### src/rtl/bus_if_pkg.sv
// Shared encodings for the pipeline-to-memory access initiator: FSM states,
// strobe polarity and read/write direction.
package bus_if_pkg;

  localparam int REGION_W = 3;

  localparam logic ENABLE_  = 1'b0;
  localparam logic DISABLE_ = 1'b1;
  localparam logic READ     = 1'b1;
  localparam logic WRITE    = 1'b0;

  typedef enum logic [1:0] {
    BUS_IF_STATE_IDLE   = 2'h0,
    BUS_IF_STATE_REQ    = 2'h1,
    BUS_IF_STATE_ACCESS = 2'h2,
    BUS_IF_STATE_STALL  = 2'h3
  } bus_if_state_e;

  function automatic logic region_hit(input logic [REGION_W-1:0] region,
                                      input logic [REGION_W-1:0] sel);
    return (region == sel);
  endfunction

endpackage

### src/rtl/bus_if.sv
// Per-stage memory access initiator: zero-wait scratch-pad port or a
// request/grant/strobe/ready transaction on the shared external bus.
module bus_if
  import bus_if_pkg::*;
#(
  parameter int                  ADDR_W     = 30,
  parameter int                  SPM_ADDR_W = 12,
  parameter logic [REGION_W-1:0] SPM_REGION = 3'b011
) (
  input  logic                  clk,
  input  logic                  reset_,
  input  logic                  stall,
  input  logic                  flush,
  input  logic [ADDR_W-1:0]     addr,
  input  logic                  as_,
  input  logic                  rw,
  input  logic [31:0]           wr_data,
  output logic [31:0]           rd_data,
  output logic                  busy,
  output logic [SPM_ADDR_W-1:0] spm_addr,
  output logic                  spm_as_,
  output logic                  spm_rw,
  output logic [31:0]           spm_wr_data,
  input  logic [31:0]           spm_rd_data,
  output logic                  bus_req_,
  input  logic                  bus_grnt_,
  output logic [ADDR_W-1:0]     bus_addr,
  output logic                  bus_as_,
  output logic                  bus_rw,
  output logic [31:0]           bus_wr_data,
  input  logic [31:0]           bus_rd_data,
  input  logic                  bus_rdy_
);

  bus_if_state_e     state_q, state_d;
  logic              bus_req_q, bus_req_d;
  logic              bus_as_q, bus_as_d;
  logic [ADDR_W-1:0] bus_addr_q, bus_addr_d;
  logic              bus_rw_q, bus_rw_d;
  logic [31:0]       bus_wr_data_q, bus_wr_data_d;
  logic [31:0]       rd_buf_q, rd_buf_d;

  logic spm_hit_s;
  logic req_s;

  assign spm_hit_s = region_hit(addr[ADDR_W-1:ADDR_W-REGION_W], SPM_REGION);
  assign req_s     = (as_ == ENABLE_) && !flush;

  assign bus_req_    = bus_req_q;
  assign bus_as_     = bus_as_q;
  assign bus_addr    = bus_addr_q;
  assign bus_rw      = bus_rw_q;
  assign bus_wr_data = bus_wr_data_q;

  // Next-state, bus register updates and combinational stage/scratch-pad outputs.
  always_comb begin
    state_d       = state_q;
    bus_req_d     = bus_req_q;
    bus_as_d      = bus_as_q;
    bus_addr_d    = bus_addr_q;
    bus_rw_d      = bus_rw_q;
    bus_wr_data_d = bus_wr_data_q;
    rd_buf_d      = rd_buf_q;
    rd_data       = rd_buf_q;
    busy          = 1'b0;
    spm_as_       = DISABLE_;
    spm_addr      = addr[SPM_ADDR_W-1:0];
    spm_rw        = rw;
    spm_wr_data   = wr_data;

    case (state_q)
      BUS_IF_STATE_IDLE: begin
        if (spm_hit_s) begin
          rd_data = spm_rd_data;
          if (req_s) begin
            spm_as_ = ENABLE_;
          end else begin
            spm_as_ = DISABLE_;
          end
        end else if (req_s) begin
          bus_addr_d    = addr;
          bus_rw_d      = rw;
          bus_wr_data_d = wr_data;
          bus_req_d     = ENABLE_;
          busy          = 1'b1;
          state_d       = BUS_IF_STATE_REQ;
        end else begin
          state_d = BUS_IF_STATE_IDLE;
        end
      end
      BUS_IF_STATE_REQ: begin
        busy = 1'b1;
        if (bus_grnt_ == ENABLE_) begin
          bus_as_d = ENABLE_;
          state_d  = BUS_IF_STATE_ACCESS;
        end else begin
          state_d = BUS_IF_STATE_REQ;
        end
      end
      BUS_IF_STATE_ACCESS: begin
        // Strobe is a single-cycle pulse regardless of how long ready takes.
        bus_as_d = DISABLE_;
        busy     = (bus_rdy_ != ENABLE_);
        if (bus_rdy_ == ENABLE_) begin
          rd_data   = bus_rd_data;
          bus_req_d = DISABLE_;
          if (bus_rw_q == READ) begin
            rd_buf_d = bus_rd_data;
          end else begin
            rd_buf_d = rd_buf_q;
          end
          if (stall) begin
            state_d = BUS_IF_STATE_STALL;
          end else begin
            state_d = BUS_IF_STATE_IDLE;
          end
        end else begin
          state_d = BUS_IF_STATE_ACCESS;
        end
      end
      BUS_IF_STATE_STALL: begin
        // Completed data is held here so the stalled stage still sees it.
        if (!stall) begin
          state_d = BUS_IF_STATE_IDLE;
        end else begin
          state_d = BUS_IF_STATE_STALL;
        end
      end
      default: begin
        state_d = BUS_IF_STATE_IDLE;
      end
    endcase
  end

  // State and bus master register bank.
  always_ff @(posedge clk or negedge reset_) begin
    if (!reset_) begin
      state_q       <= BUS_IF_STATE_IDLE;
      bus_req_q     <= DISABLE_;
      bus_as_q      <= DISABLE_;
      bus_addr_q    <= {ADDR_W{1'b0}};
      bus_rw_q      <= READ;
      bus_wr_data_q <= 32'h0000_0000;
      rd_buf_q      <= 32'h0000_0000;
    end else begin
      state_q       <= state_d;
      bus_req_q     <= bus_req_d;
      bus_as_q      <= bus_as_d;
      bus_addr_q    <= bus_addr_d;
      bus_rw_q      <= bus_rw_d;
      bus_wr_data_q <= bus_wr_data_d;
      rd_buf_q      <= rd_buf_d;
    end
  end

endmodule

### config.mk
export PLATFORM = ihp-sg13g2
export DESIGN_NAME = bus_if
export DESIGN_NICKNAME = d
export VERILOG_FILES = /design/src/rtl/bus_if_pkg.sv /design/src/rtl/bus_if.sv
export SDC_FILE = /design/constraint.sdc
export NUM_CORES = 1
export LEC_CHECK = 0
export ABC_AREA = 0
export BUFFER_PORTS_ARGS = -buffer_cell sg13g2_buf_4
export CORE_ASPECT_RATIO = 1.25
export CORE_MARGIN = 20
export CORE_UTILIZATION = 30
export DETAILED_ROUTE_END_ITERATION = 7
export PLACE_DENSITY = 0.65
export RECOVER_POWER = 100
export SLEW_MARGIN = 30
export SYNTH_ARGS = -nofsm -noshare
export SYNTH_HDL_FRONTEND = slang
export SYNTH_SLANG_ARGS = --single-unit
### constraint.sdc
create_clock -name clk -period 2.8 [get_ports clk]
set_input_delay 0.28 -clock clk [delete_from_list [all_inputs] [get_ports clk]]
set_output_delay 0.28 -clock clk [all_outputs]
set_load 0.01 [all_outputs]
==> metrics.md <==
| Metric | Value |
|---|---|
| Largest net degree at the start of global routing | 17 |
| Metal2 WL | 10.3 mm |
| H-tree depth | 4 |
| Power Dens Cells | 509 nW/um^2 |
| Hold-fix buffers, CTS | 0 |
| Pins over their slew limit | 0 |
| CP delay by family, top | simple AND/OR/NAND/NOR gates |
| First-pass GRT wire length | 32.9 mm |
| Setup bufs post-CTS | 0 |
| Post_cts resized | 0 |
| CP Class | reg2out |
| Fin cells | 674 |
| Setup crit end kind | primary output |
| Starting Density | 0.308 |
| Max-fanout violation count | 1 |
| Dpl hpwl | 18.8 mm |
| Worst path cell trace | nor2b_1 > nor2b_1 > or2_1 > buf_1 > buf_1 > o21ai_1 > dlygate4sd2_1 |
| Finish-stage setup viols | 0 |
| Type of the worst min-delay path | in2reg |
| Dominant synthesized flop cell | dfrbpq_1 |
| CTS buffer count | 17 |
| 1st-iter DRT viols | 118 |
| Most common cell after layout, fill and taps aside | buf_1 |
| I/O pin cnt | 278 |
| Core area | 26800 sq um |
| Sequential area share after synthesis | 0.587 |
| Distinct cell type count after synthesis | 20 |
| Post-route minimum period | 2.32 ns |
| Synth warn | 1 |
| Mean post-synth cell area | 21.2 sq um |
| Part of the cycle the worst path needs | 0.827 |
| DRC viols | 0 |
| Routed length on Metal4 | 225 um |
| Worst Skew | 0.00225 ns |
| Mapped Cells | 389 |
| Violated checks | max-fanout violations |
| Root Driver | buf_8 |
| Total Nets Final | 797 |
| Crit path max-delay cell type | nor2b_1 |
| Startpoint Class | flip-flop |
| TritonRoute pass-1 iters | 4 |
| Final TNS setup | 0 ns |
| Share of cells above drive strength 1 | 0.223 |
| Later-pin clock latency in the skew report | 0.29 ns |
| Req. time, crit path | 2.52 ns |
| Worst slew pin tran | 0.425 ns |
| Max Fclk | 432 MHz |
| CTS tree | built |
| Die Height | 226 um |
| Max-cap violations | 0 |
| Post-synth top area cell | dfrbpq_1 |
| Most frequent cells in the layout | 149 x buf_1, 133 x buf_4, 99 x dfrbpq_1 |
| Run status | finished with violations |
| Peak VDD IR | 7.12 mV |
| Buf+Inv Stages, Crit Path | 3 |
| DP Area | 12000 sq um |
| Cell count after placement | 644 |
| Layout area overhead | 45.7% |
| Worst path max stage delay | 0.32 ns |
| Number of global-route vias before repair | 4194 |
| Clock buffer depth | 2 |
| Grt total ovfl | 0 |
| Antenna violations before repair | 0 |
| Die area | 42500 sq um |
| # rows | 48 |
| Antenna viol nets, final | 0 |
| Antenna Cells | 0 |
| Share of the synthesized area in the top cell type | 0.587 |
| Total wire length | 22.0 mm |
| Leak | 1020 nW |
| Routed wl Metal3 | 11.5 mm |
| Critical Path AT | 2.04 ns |
| Vias per Instance | 5.54 |
| Power Total | 6.13 mW |
| Worst-path fanout max | 8 |
| Port bufs | 277 |
| Placer congestion estimate | 0.659 |
| # clock sinks | 99 |
| Yosys reg bits | 99 |
| Relative slew slack | 0.831 |
| Drt wl/cell | 32.6 um |
| Ranking of synthesized cells by area | dfrbpq_1 59%, mux2_1 20%, a22oi_1 4.6%, buf_1 4.6%, o21ai_1 4.1% |
| Syn_nets | 523 |
| Worst-path clk slew | 0.03 ns |
| GRT Total Usage | 0.0696 |
| Well tap count | 0 |
| RSZ-0062 raised after global routing | no |
| Via count | 3731 |
| Post-layout instance area | 12000 sq um |
| Die Wd | 188 um |
| Final hold vios | 0 |
| Syn Std Cell Area | 8260 sq um |
through the flow:
step                 util  setup WS [ns]  hold slack (ns)
finish              0.449          0.484            0.151
floorplan               -           1.52            0.263
detailed placement  0.447          0.902            0.277
global route        0.449          0.300            0.135
global placement    0.447          0.949            0.276
CTS                 0.478          0.589            0.137
area by class of cell:
type                       count  area (sq um)
fill                        1597         14800
sequential                    99          4850
timing repair buffer         322          3590
multi-input combinational    182          2550
clock buffer                  17           749
inverter                      41           223
clock inverter                13          70.8
cell usage after synthesis (all sizes together) (2+ instances only):
master / instances
a22oi: 35
buf: 67
dfrbpq: 99
inv: 41
mux2: 92
nand2: 4
nand3b: 2
nor2: 2
nor2b: 3
o21ai: 37
report_power, final:
| part | switching [mW] | total [mW] | internal (mW) |
|---|---|---|---|
| Clock | 0.422 | 1.29 | 0.868 |
| Sequential | 0.213 | 3.09 | 2.87 |
| Combinational | 0.794 | 1.75 | 0.959 |
final timing paths:
kind | start | endpoint | slack, ns | cells past startpoint
min | rw | bus_rw | 0.15 | 2
min in group asynchronous | reset_ | rd_buf_q[18] | 0.31 | 1
max reg2reg | state_q[0] | bus_addr[18] | 1.11 | 5
min reg2reg | bus_rw | bus_rw | 0.28 | 2
max | state_q[1] | rd_data[19] | 0.48 | 7
max in group asynchronous | reset_ | bus_addr[3] | 1.73 | 4
flip-flops by register name, indices dropped and copies added, names as in the netlist:
name,count
bus_as_,1
bus_req_,1
state_q,2
bus_wr_data,32
bus_addr,30
rd_buf_q,32
bus_rw,1
metal layers:
layer,vias up,GRT usage,share of wire
Metal4,0,0,0.010
Metal3,39,0.127,0.52
Metal5,-,0,0
Metal1,1942,-,-
Metal2,1750,0.154,0.47
cells by family after synthesis:
| family | share of synthesized area |
|---|---|
| buf+inv | 0.102 |
| flops | 0.587 |
| mux | 0.202 |
| compound gates | 0.0895 |
| simple gates | 0.0196 |
Note: power is estimated with default switching activity, not from simulation.
